<file path="src/rtl/split2_pkg.sv">
// Shared types and helpers for the two-way split distributor.
// Latency: n/a (types and constant functions only).
// Backpressure: n/a.
package split2_pkg;

   // Buffer either accepts a whole vector or drains it; never both.
   typedef enum logic {
      FILL  = 1'b0,
      DRAIN = 1'b1
   } split_state_t;

   // Element counters must be able to hold the value 'total'.
   function automatic int idx_width(input int total);
      return $clog2(total + 1);
   endfunction

endpackage

</file>
<file path="src/rtl/split2_rd_port.sv">
// Per-part read cursor: tracks element index and done flag for one output port.
// Latency: valid is combinational from state/done; index advances on the accepted beat.
// Backpressure: holds the current beat until rd_en; rd_en without valid is ignored.
module split2_rd_port
   import split2_pkg::*;
#(
   parameter int BASE = 0,
   parameter int VEC  = 8,
   parameter int EPR  = 2,
   parameter int IW   = idx_width(16)
) (
   input  logic          clk_in,
   input  logic          rst_in,
   input  logic          drain,
   input  logic          rd_en,
   input  logic          clear,
   output logic          valid,
   output logic          last_beat,
   output logic          done,
   output logic [IW-1:0] rd_addr
);

   logic [IW-1:0] rd_idx_q;
   logic          done_q;

   assign valid     = drain & ~done_q;
   assign last_beat = valid & rd_en & (rd_idx_q == IW'(VEC - EPR));
   assign done      = done_q;
   // Absolute storage address of the first element of the current beat.
   assign rd_addr   = rd_idx_q + IW'(BASE);

   // Advance the cursor on each accepted beat; park at done until the parent clears.
   always_ff @(posedge clk_in or negedge rst_in) begin
      if (!rst_in) begin
         rd_idx_q <= '0;
         done_q   <= 1'b0;
      end else if (clear) begin
         rd_idx_q <= '0;
         done_q   <= 1'b0;
      end else if (valid && rd_en) begin
         if (last_beat) begin
            rd_idx_q <= '0;
            done_q   <= 1'b1;
         end else begin
            rd_idx_q <= rd_idx_q + IW'(EPR);
         end
      end
   end

endmodule

</file>
<file path="src/rtl/split2_fifo_distributor.sv">
// Buffers one concatenated vector, then streams part0/part1 on two independent ports.
// Latency: both read ports valid the cycle after the final write beat.
// Backpressure: wr_ready low while draining (drops + wr_err; sticky if SPLIT2_STICKY_ERR_EN).
module split2_fifo_distributor
   import split2_pkg::*;
#(
   parameter int NBits            = 16,
   parameter int VecElements0     = 8,
   parameter int VecElements1     = 8,
   parameter int ElementsPerWrite = 2,
   parameter int ElementsPerRead0 = 2,
   parameter int ElementsPerRead1 = 4
) (
   input  logic                                        clk_in,
   input  logic                                        rst_in,
   input  logic                                        wr_en,
   input  logic [ElementsPerWrite-1:0][NBits-1:0]      wr_data,
   output logic                                        wr_ready,
   input  logic                                        rd_en0,
   output logic [ElementsPerRead0-1:0][NBits-1:0]      rd_data0,
   output logic                                        rd_valid0,
   input  logic                                        rd_en1,
   output logic [ElementsPerRead1-1:0][NBits-1:0]      rd_data1,
   output logic                                        rd_valid1,
   output logic                                        wr_err
);

   localparam int TOTAL = VecElements0 + VecElements1;
   localparam int IW    = idx_width(TOTAL);
   localparam int AW    = (TOTAL > 1) ? $clog2(TOTAL) : 1;

   split_state_t   state_q, state_d;
   logic [IW-1:0]  wr_idx_q;
   logic [NBits-1:0] mem [TOTAL];

   logic          wr_fire, wr_last, wr_drop;
   logic          drain;
   logic          last0, last1, done0, done1, both_done, clear;
   logic [IW-1:0] addr0, addr1;
   logic          wr_err_q;

   assign drain    = (state_q == DRAIN);
   assign wr_ready = (state_q == FILL);
   assign wr_fire  = wr_en & wr_ready;
   assign wr_drop  = wr_en & ~wr_ready;
   assign wr_last  = wr_fire & (wr_idx_q == IW'(TOTAL - ElementsPerWrite));

   // Both parts finished, counting a final beat accepted this very cycle.
   assign both_done = (done0 | last0) & (done1 | last1);
   assign clear     = drain & both_done;
   assign wr_err    = wr_err_q;

   split2_rd_port #(
      .BASE (0),
      .VEC  (VecElements0),
      .EPR  (ElementsPerRead0),
      .IW   (IW)
   ) u_port0 (
      .clk_in    (clk_in),
      .rst_in    (rst_in),
      .drain     (drain),
      .rd_en     (rd_en0),
      .clear     (clear),
      .valid     (rd_valid0),
      .last_beat (last0),
      .done      (done0),
      .rd_addr   (addr0)
   );

   split2_rd_port #(
      .BASE (VecElements0),
      .VEC  (VecElements1),
      .EPR  (ElementsPerRead1),
      .IW   (IW)
   ) u_port1 (
      .clk_in    (clk_in),
      .rst_in    (rst_in),
      .drain     (drain),
      .rd_en     (rd_en1),
      .clear     (clear),
      .valid     (rd_valid1),
      .last_beat (last1),
      .done      (done1),
      .rd_addr   (addr1)
   );

   // State register.
   always_ff @(posedge clk_in or negedge rst_in) begin
      if (!rst_in) state_q <= FILL;
      else         state_q <= state_d;
   end

   // Next state: fill until the last element lands, drain until both parts are done.
   always_comb begin
      state_d = state_q;
      case (state_q)
         FILL:    if (wr_last)   state_d = DRAIN;
         DRAIN:   if (both_done) state_d = FILL;
         default: state_d = FILL;
      endcase
   end

   // Write cursor in elements; wraps to zero on the beat that completes the vector.
   always_ff @(posedge clk_in or negedge rst_in) begin
      if (!rst_in)      wr_idx_q <= '0;
      else if (wr_last) wr_idx_q <= '0;
      else if (wr_fire) wr_idx_q <= wr_idx_q + IW'(ElementsPerWrite);
   end

   // Element storage; contents are don't-care until fully written, so no reset.
   always_ff @(posedge clk_in) begin
      if (wr_fire) begin
         for (int i = 0; i < ElementsPerWrite; i++)
            mem[AW'(wr_idx_q + IW'(i))] <= wr_data[i];
      end
   end

   // Dropped-write flag: sticky latch or single-cycle pulse.
   always_ff @(posedge clk_in or negedge rst_in) begin
      if (!rst_in) wr_err_q <= 1'b0;
`ifdef SPLIT2_STICKY_ERR_EN
      else         wr_err_q <= wr_err_q | wr_drop;
`else
      else         wr_err_q <= wr_drop;
`endif
   end

   // Part0 read mux; zero whenever the port has nothing to offer.
   always_comb begin
      rd_data0 = '0;
      if (rd_valid0) begin
         for (int i = 0; i < ElementsPerRead0; i++)
            rd_data0[i] = mem[AW'(addr0 + IW'(i))];
      end
   end

   // Part1 read mux; zero whenever the port has nothing to offer.
   always_comb begin
      rd_data1 = '0;
      if (rd_valid1) begin
         for (int i = 0; i < ElementsPerRead1; i++)
            rd_data1[i] = mem[AW'(addr1 + IW'(i))];
      end
   end

endmodule

</file>
<file path="config.mk">
export PLATFORM = asap7
export DESIGN_NAME = split2_fifo_distributor
export DESIGN_NICKNAME = d
export VERILOG_FILES = /design/src/rtl/split2_pkg.sv /design/src/rtl/split2_rd_port.sv /design/src/rtl/split2_fifo_distributor.sv
export SDC_FILE = /design/constraint.sdc
export NUM_CORES = 1
export LEC_CHECK = 0
export BUFFER_PORTS_ARGS = -buffer_cell BUFx2_ASAP7_75t_R
export CAP_MARGIN = 20
export CORE_AREA = 1 1 25.8 23.5
export CORNER = WC
export DETAILED_ROUTE_END_ITERATION = 10
export DIE_AREA = 0 0 26.8 24.5
export GPL_TIMING_DRIVEN = 0
export HOLD_SLACK_MARGIN = 2.0
export PLACE_DENSITY_LB_ADDON = 0.15
export SYNTH_ARGS = -nofsm -noshare
export SYNTH_HDL_FRONTEND = slang
export SYNTH_SLANG_ARGS = --single-unit
export TNS_END_PERCENT = 20
</file>
<file path="constraint.sdc">
# times in ps, capacitances in fF
create_clock -name clk_in -period 670 [get_ports clk_in]
set_input_delay 67 -clock clk_in [delete_from_list [all_inputs] [get_ports clk_in]]
set_output_delay 67 -clock clk_in [all_outputs]
set_load 3 [all_outputs]
</file>
==> results of run 1 <==
layout make-up:
class                           instances  area (sq um)  share of cell area
Inverter                              202          8.88              0.0363
Buffer                                164          12.6              0.0515
Clock inverter                          6         0.729             0.00298
Tie cell                               15         0.656             0.00268
Sequential cell                       271          80.3               0.328
Multi-Input combinational cell       1236           117               0.479
Tap cell                              166          4.84              0.0198
Clock buffer                           26          6.69              0.0273
Timing Repair Buffer                  174          12.7              0.0518
sequential cells by signal (all words and copies together) (netlist names):
register	count
u_port0.rd_idx_q	4
u_port1.rd_idx_q	3
wr_err	1
drain	1
u_port0.done	1
wr_idx_q	4
mem	256
u_port1.done	1
worst max-delay path: cells and delay by family (launching register included):
family          cells  cell delay (ps)
flops               1              123
buf+inv             4              174
simple gates        1               45
compound gates      2              121
through the flow:
step	hold slack (ps)	utilization	setup slack, ps	cell area, sq um	cells
6_report	11.6	0.442	8.36	245	2260
5_1_grt	5.81	0.442	-2.96	245	2260
4_1_cts	7.99	0.441	2.18	245	2260
3_5_place_dp	86.1	0.423	83.9	234	2190
3_3_place_gp	85.7	0.423	87.7	234	2190
2_1_floorplan	38.8	-	206	220	1888
worst max path at each step:
stage	to	slack, ps	cells after the start	start
after floorplan	rd_data0[22]	206	6	drain$_DFF_PN0_
after global placement	rd_data0[21]	88	7	u_port0.rd_idx_q[2]$_DFFE_PN0P_
after detailed placement	rd_data0[21]	84	7	u_port0.rd_idx_q[2]$_DFFE_PN0P_
after CTS	rd_data0[6]	2	8	u_port0.rd_idx_q[1]$_DFFE_PN0P_
after global routing	rd_data0[6]	-3	8	u_port0.rd_idx_q[1]$_DFFE_PN0P_
final	rd_data0[21]	8	7	u_port0.rd_idx_q[2]$_DFFE_PN0P_
report_power, final:
group / leakage, uW / switching (uW) / internal [uW] / total, uW
Clock: 0.151 / 143 / 166 / 309
Combinational: 1.88 / 646 / 699 / 1350
Sequential: 0.821 / 206 / 742 / 949
kinds of logic after synthesis:
kind of cell,after synthesis,synth area share
compound gates,596,0.278
xor+xnor,4,0.00293
buf+inv,366,0.0971
flops,271,0.367
other cells,1,0.000200
simple gates,636,0.255
repair_timing:
item	CTS	global route
setup endpoints to repair	13	19
gates resized for setup	5	9
endpoints found under the hold margin	272	0
setup buffers	1	0
hold buffers	37	0
synthesized netlist by cell type (all sizes together) (8+ instances only):
cell / count / share of area
OA211: 256 / 0.14
BUF: 164 / 0.057
AO21: 268 / 0.11
NOR2: 264 / 0.11
INV: 202 / 0.040
DFFHQN: 256 / 0.34
NAND2: 255 / 0.10
DFFASRHQN: 15 / 0.026
AND3: 37 / 0.015
OA21: 68 / 0.032
OR3: 61 / 0.024
AND2: 8 / 0.0032
routing by layer:
| layer | vias up | GRT usage |
|---|---|---|
| M7 | - | 0 |
| M6 | 0 | 0 |
| M5 | 4 | 0.0199 |
| M4 | 185 | 0.0440 |
| M3 | 1661 | 0.275 |
| M2 | 10500 | 0.337 |
| M1 | 6644 | - |
==> flow_summary_export.csv, run 1 <==
group,metric,value,unit
timing,worstMarginPinSlew,145,ps
logic_synthesis,ys_async_sr_fraction,0.0554,
die,die_width,26.8,um
routing,via_per_inst,8.40,
critical_path,crit_path_max_fanout,10,
logic_synthesis,syn_inst,1874,
global_routing,grt_usage,0.139,
clock_tree,clk_latency,126,ps
die,initial_utilization,0.395,
routing,first_iter_violations,507,
timing,setup_tns,0,ps
critical_path,crit_slowest_cell,"DFFASRHQNx1",
placed_design,dp_hpwl,5370,um
critical_path,r2r_start,"wr_idx_q[2]$_DFFE_PN0P_",
power,power_leakage,2.85,uW
critical_path,worstSetupPathType,"reg2out",
routing,postRouteAntennaNets,0,
clock_tree,cts_max_path_buffers,3,
timing,finalSetupViolCount,0,
clock_tree,numCtsBuffers,18,
timing,rsz0062_at_grt,"true",
power,vdd_ir_drop_max,3230,uV
final_layout,syn_to_final_growth,11.8,%
routing,drc,0,
critical_path,endpoint_kind,"output port",
logic_synthesis,seq_area_frac_synth,0.367,
die,num_rows,83,
final_layout,fin_nets,2119,
timing,fin_crit_sh,0.988,
clock_tree,clk_pin_slew_worst_paths,27,ps
global_routing,overflow,0,
critical_path,crit_arrival,595,ps
die,dieArea,657,sq um
final_layout,num_antenna_cells,0,
die,die_y,24.5,um
critical_path,worstPathCellList,"INVx3, BUFx3, OA211x2, OR3x1, OA211x2, BUFx2, BUFx2",
timing,fin_skew,9.06,ps
routing,m2Wirelength,3090,um
final_layout,layout-drive-gt1-share,0.340,
global_routing,grt_max_degree,23,
clock_tree,htreeDepth,1,
critical_path,crit_required,603,ps
routing,dr_wl_m3,3560,um
logic_synthesis,netlist_area,219,sq um
timing,finalHoldViolations,0,
critical_path,r2r_slack,180,ps
timing,fin_crit,662,ps
routing,finalWirelength,7860,um
timing,relSlewSlack,0.546,
timing,slew_viol_final,0,
critical_path,r2r-end,"mem[4][4]$_DFFE_PP_",
logic_synthesis,synthDistinctLibCells,26,
logic_synthesis,ys.flop_type,"DFFHQNx1",
timing,fmax,1510,MHz
clock_tree,clkSinkCount,271,
logic_synthesis,ys_ff_latch,271,
routing,dr.pass1.iters,4,
critical_path,cp_slowest_stage_delay,123,ps
routing,wl_per_cell,3.48,um
die,pin_count,137,
critical_path,startpoint_type,"flip-flop",
placed_design,gp_congestion,0.606,
final_layout,nFillCells,3002,
critical_path,ff2ff_path_depth,6,
clock_tree,root_buffer,"BUFx8",
routing,m4WireLength,1020,um
job,cap_violations,0,
logic_synthesis,yosysWarnings,1,
routing,via_count,19000,
logic_synthesis,synth_area_per_cell,0.117,sq um
clock_tree,cts_tree,"done",
global_routing,grt_pass1_vias,15800,
run_status,outcome,"finished, final reports clean",
power,power_density,10600,nW/um^2
final_layout,layout_commonest_cell,"BUFx2",
hold_path,hold_path_class,"in2reg",
power,power.total,2600,uW
placed_design,io_buffers,136,
hold_path,hold_path_end,"mem[14][8]$_DFFE_PP_",
final_layout,final_cell_mix,"BUFx2, AO21x1, NOR2x1, OA211x2, DFFHQNx1",
hold_path,holdPathStages,3,
global_routing,grt_pass1_wl,10700,um
hold_path,min_from,"wr_data[8]",
die,core_area,554,sq um
(Power assumes the default switching activity.)
==> run 2, diff against run 1 <==
- MAX_ROUTING_LAYER: unset -> M5
==> flow_summary_export.csv, run 2 (synthesis results as in run 1) <==
group,metric,value,unit
run_status,outcome,"finished, final reports clean",
routing,wl_per_cell,3.48,um
die,die_y,24.5,um
critical_path,startpoint_type,"flip-flop",
timing,finalHoldViolations,0,
critical_path,ff2ff_path_depth,6,
critical_path,r2r-end,"mem[4][2]$_DFFE_PP_",
power,power.total,2600,uW
power,seqPwrFrac,0.364,
power,power_density,10600,nW/um^2
final_layout,final_util,0.442,
critical_path,crit_path_end,"rd_data0[7]",
timing,setup_tns,0,ps
routing,via_per_inst,8.35,
final_layout,layout_commonest_cell,"BUFx2",
timing,worstMarginPinSlew,145,ps
die,pin_count,137,
global_routing,overflow,0,
power,combinationalPowerShare,0.517,
critical_path,crit_slowest_cell,"DFFASRHQNx1",
critical_path,crit_family,"buffers and inverters",
critical_path,path_buf_inv,4,
critical_path,r2r_slack,179,ps
placed_design,place_inst,2190,
critical_path,path_depth,8,
clock_tree,cts_max_path_buffers,3,
critical_path,worst_path_most_repeated_cell,"BUFx2",
final_layout,largest_reg_flops,256,
die,initial_utilization,0.395,
timing,slew_viol_final,0,
routing,finalWirelength,7870,um
clock_tree,clkSinkCount,271,
routing,drc,0,
timing,fin_crit_sh,0.984,
final_layout,max_flop_register,"mem",
global_routing,grt_usage,0.181,
critical_path,crit_arrival,592,ps
routing,first_iter_violations,452,
timing,hold_slack,8.55,ps
clock_tree,numCtsBuffers,18,
final_layout,fin_nets,2119,
die,num_rows,83,
die,dieArea,657,sq um
final_layout,final_cell_mix,"BUFx2, AO21x1, NOR2x1, OA211x2, DFFHQNx1",
final_layout,layout-drive-gt1-share,0.340,
critical_path,worstPathCellList,"BUFx6f, BUFx2, BUFx3, NAND2x1, OA211x2, OR3x1, AND3x1, BUFx2",
final_layout,num_antenna_cells,0,
power,power_leakage,2.85,uW
hold_path,hold_path_class,"in2reg",
global_routing,grt_pass1_vias,15800,
global_routing,grt_max_degree,23,
critical_path,crit_path_max_fanout,10,
power,p_clk_frac,0.119,
power,p_int,1610,uW
clock_tree,root_buffer,"BUFx8",
final_layout,layoutNonFillerInstCount,2260,
clock_tree,clk_pin_slew_worst_paths,31,ps
global_routing,grt_pass1_wl,10700,um
routing,postRouteAntennaNets,0,
routing,via_count,18900,
power,power.share.switching,0.382,
job,cap_violations,0,
die,die_width,26.8,um
final_layout,syn_to_final_growth,11.8,%
clock_tree,clk_latency,125,ps
critical_path,r2r_start,"wr_idx_q[2]$_DFFE_PN0P_",
placed_design,io_buffers,136,
timing,rsz0062_at_grt,"true",
timing,fmax,1520,MHz
timing,fin_skew,7.97,ps
clock_tree,cts_tree,"done",
critical_path,critPathLaunch,"u_port0.rd_idx_q[1]$_DFFE_PN0P_",
placed_design,dp_hpwl,5370,um
critical_path,crit_required,603,ps
routing,dr.pass1.iters,4,
placed_design,gp_congestion,0.687,
timing,relSlewSlack,0.547,
power,power.switching,995,uW
critical_path,worstSetupPathType,"reg2out",
critical_path,cp_slowest_stage_delay,87,ps
timing,finalSetupViolCount,0,
clock_tree,htreeDepth,1,
critical_path,endpoint_kind,"output port",
power,vdd_ir_drop_max,3230,uV
final_layout,reg_top3,"mem (256), u_port0.rd_idx_q (4), wr_idx_q (4)",
timing,fin_crit,659,ps
die,core_area,554,sq um
-- run 2: cell count changes in the layout (fill, tap and decap cells not counted) --
cell	delta
BUFx3	-1
BUFx4f	+1
-- run 2: repair_timing --
| action | 4_1_cts | 5_1_grt |
|---|---|---|
| resized for setup | 5 | 10 |
| setup endpoints to repair | 15 | 20 |
| setup buffers | 1 | 0 |
| cloned | 0 | 0 |
| hold buffers | 37 | 0 |
| hold endpoints to repair | 272 | 0 |
-- run 2: worst min path at each step --
stage | startpoint | to | slack, ps | cells after the start
after global routing | wr_data[9] | mem[8][9]$_DFFE_PP_ | 6 | 3
after global placement | rst_in | u_port1.done$_DFFE_PN0P_ | 86 | 1
after floorplan | rst_in | drain$_DFF_PN0_ | 39 | 0
after CTS | wr_en | wr_err$_DFF_PN0_ | 8 | 3
after detailed placement | rst_in | wr_err$_DFF_PN0_ | 86 | 1
final | wr_data[9] | mem[8][9]$_DFFE_PP_ | 9 | 3
-- run 2: layout make-up --
type                            instances  area [sq um]
Clock buffer                           26          6.69
Fill cell                            3001           310
Multi-Input combinational cell       1236           117
Buffer                                164          12.6
Tap cell                              166          4.84
Clock inverter                          6         0.729
Inverter                              202          8.88
Sequential cell                       271          80.3
Tie cell                               15         0.656
Timing Repair Buffer                  174          12.7
-- run 2: worst reg2reg max path, delay by kind of cell, from the launching register on --
kind / cells / stage delay [ps]
flip-flops: 1 / 124
buffers and inverters: 3 / 215
AO/OA/AOI/OAI: 1 / 38
AND/OR/NAND/NOR: 2 / 106
-- run 2: power by group through the flow --
| stage | sequential [uW] | clock [uW] | combinational, uW |
|---|---|---|---|
| floorplan | 934 | 0 | 1060 |
| global placement | 958 | 0 | 1310 |
| detailed placement | 958 | 0 | 1320 |
| CTS | 947 | 310 | 1330 |
| global route | 961 | 321 | 1390 |
| finish | 949 | 310 | 1350 |
-- run 2: stage by stage --
| stage | worst slack [ps] | area [sq um] |
|---|---|---|
| global route | -2.97 | 245 |
| global placement | 87.6 | 234 |
| detailed placement | 83.9 | 234 |
| CTS | 2.01 | 245 |
| floorplan | 206 | 220 |
| finish | 10.9 | 245 |
-- run 2: routing by layer --
| metal | GRT usage | routed length [um] | vias up |
|---|---|---|---|
| M3 | 0.275 | 3590 | 1554 |
| M1 | - | - | 6644 |
| M4 | 0.0403 | 956 | 181 |
| M5 | 0.0195 | 182 | 0 |
| M6 | - | 0 | 0 |
| M7 | - | 0 | - |
| M2 | 0.340 | 3150 | 10500 |
==> run 3, diff against run 2 <==
- clock period: 670 -> 740 ps (I/O delays scaled with it)
==> flow_summary_export.csv, run 3 (synthesis results as in run 1) <==
group,metric,value,unit
timing,relSlewSlack,0.551,
clock_tree,clk_pin_slew_worst_paths,22,ps
timing,fin_crit_sh,0.974,
global_routing,grtUsagem4,0.0406,
critical_path,crit_path_max_fanout,10,
die,pin_count,137,
clock_tree,postCtsSetupRepairBufs,0,
timing,fin_crit,721,ps
timing,rsz0062_at_grt,"false",
clock_tree,clk_latency,126,ps
die,initial_utilization,0.395,
global_routing,top_usage_layer,"M2",
hold_path,min_from,"rd_en0",
global_routing,overflow,0,
critical_path,startpoint_type,"flip-flop",
routing,first_iter_violations,474,
timing,slew_viol_final,0,
final_layout,reg_top3,"mem (256), u_port0.rd_idx_q (4), wr_idx_q (4)",
critical_path,crit_arrival,647,ps
power,power.total,2350,uW
die,die_y,24.5,um
power,power_density,9640,nW/um^2
die,die_width,26.8,um
global_routing,grt_pass1_wl,10700,um
final_layout,layout-drive-gt1-share,0.339,
clock_tree,clkSinkCount,271,
final_layout,largest_reg_flops,256,
timing,finalHoldViolations,0,
clock_tree,htreeDepth,1,
timing,hold_slack,7.31,ps
placed_design,place_inst,2190,
critical_path,crit_path_end,"rd_data0[21]",
global_routing,use_m2,0.340,
placed_design,dp_hpwl,5370,um
placed_design,io_buffers,136,
final_layout,syn_to_final_growth,11.6,%
timing,fin_skew,8.28,ps
global_routing,grt_max_degree,23,
run_status,outcome,"finished, final reports clean",
final_layout,fin_nets,2117,
routing,via_count,19000,
timing,worstMarginPinSlew,144,ps
timing,fmax,1390,MHz
final_layout,layoutNonFillerInstCount,2258,
global_routing,grt_pass1_vias,15800,
critical_path,r2r-end,"mem[4][4]$_DFFE_PP_",
routing,via_per_inst,8.41,
global_routing,grt_usage,0.181,
critical_path,r2r_start,"wr_idx_q[2]$_DFFE_PN0P_",
clock_tree,root_buffer,"BUFx8",
placed_design,place_area,234,sq um
placed_design,gp_congestion,0.687,
clock_tree,cts_tree,"done",
critical_path,worstSetupPathType,"reg2out",
global_routing,m3_usage,0.275,
final_layout,postLayoutCellArea,244,sq um
critical_path,critPathLaunch,"u_port0.rd_idx_q[2]$_DFFE_PN0P_",
routing,drc,0,
timing,setup_tns,0,ps
die,num_rows,83,
die,dieArea,657,sq um
critical_path,ff2ff_path_depth,6,
final_layout,layout_commonest_cell,"BUFx2",
final_layout,max_flop_register,"mem",
power,vdd_ir_drop_max,2930,uV
routing,dr.pass1.iters,4,
critical_path,crit_required,666,ps
routing,finalWirelength,7870,um
die,core_area,554,sq um
job,cap_violations,0,
power,power_leakage,2.84,uW
critical_path,r2r_slack,253,ps
final_layout,final_cell_mix,"BUFx2, AO21x1, NOR2x1, OA211x2, DFFHQNx1",
critical_path,endpoint_kind,"output port",
clock_tree,numCtsBuffers,18,
routing,postRouteAntennaNets,0,
clock_tree,cts_max_path_buffers,3,
hold_path,hold_path_class,"in2reg",
final_layout,num_antenna_cells,0,
routing,wl_per_cell,3.48,um
timing,finalSetupViolCount,0,
==> run 3: critical path, stage by stage, from the launching register on <==
cell and delay, ps:
DFFASRHQNx1 134, INVx2 65, BUFx2 77, OA211x2 74
OR3x1 45, OA211x2 55, BUFx2 31, BUFx2 35
==> run 3: stage by stage <==
stage           util  setup slack [ps]
2_1_floorplan      -               269
3_3_place_gp   0.423               151
3_5_place_dp   0.423               147
4_1_cts        0.441              11.3
5_1_grt        0.441              15.7
6_report       0.441              19.1
==> run 3: power breakdown <==
part / switching, uW / internal, uW
clock network: 130 / 151
registers: 187 / 672
logic: 583 / 630
total: 900 / 1450
==> run 3: area by class of cell <==
class                           instances  area [sq um]
Clock buffer                           26          6.69
Clock inverter                          6         0.729
Inverter                              202          8.86
Tap cell                              166          4.84
Timing Repair Buffer                  172          12.5
Buffer                                164          12.4
Sequential cell                       271          80.3
Tie cell                               15         0.656
Fill cell                            3005           310
Multi-Input combinational cell       1236           117
==> run 3: how the worst min path moves through the flow <==
stage	to	slack, ps	cells past startpoint
floorplan	drain$_DFF_PN0_	46	0
global placement	wr_idx_q[4]$_DFFE_PN0P_	86	1
detailed placement	wr_idx_q[4]$_DFFE_PN0P_	87	1
CTS	u_port0.rd_idx_q[1]$_DFFE_PN0P_	6	3
global route	u_port0.rd_idx_q[1]$_DFFE_PN0P_	3	3
finish	u_port0.rd_idx_q[1]$_DFFE_PN0P_	7	3
==> run 3: what timing repair did <==
| item | 4_1_cts | 5_1_grt |
|---|---|---|
| setup endpoints to repair | 0 | 1 |
| hold buffers | 36 | 0 |
| gates resized for setup | 0 | 1 |
| endpoints found under the hold margin | 267 | 0 |
==> run 3: metal layers <==
layer / share of wire / up-vias / wire [um]
M7: 0 / - / 0
M6: 0 / 0 / 0
M5: 0.024 / 0 / 190
M4: 0.13 / 189 / 985
M3: 0.45 / 1623 / 3570
M2: 0.40 / 10500 / 3120
M1: - / 6640 / -
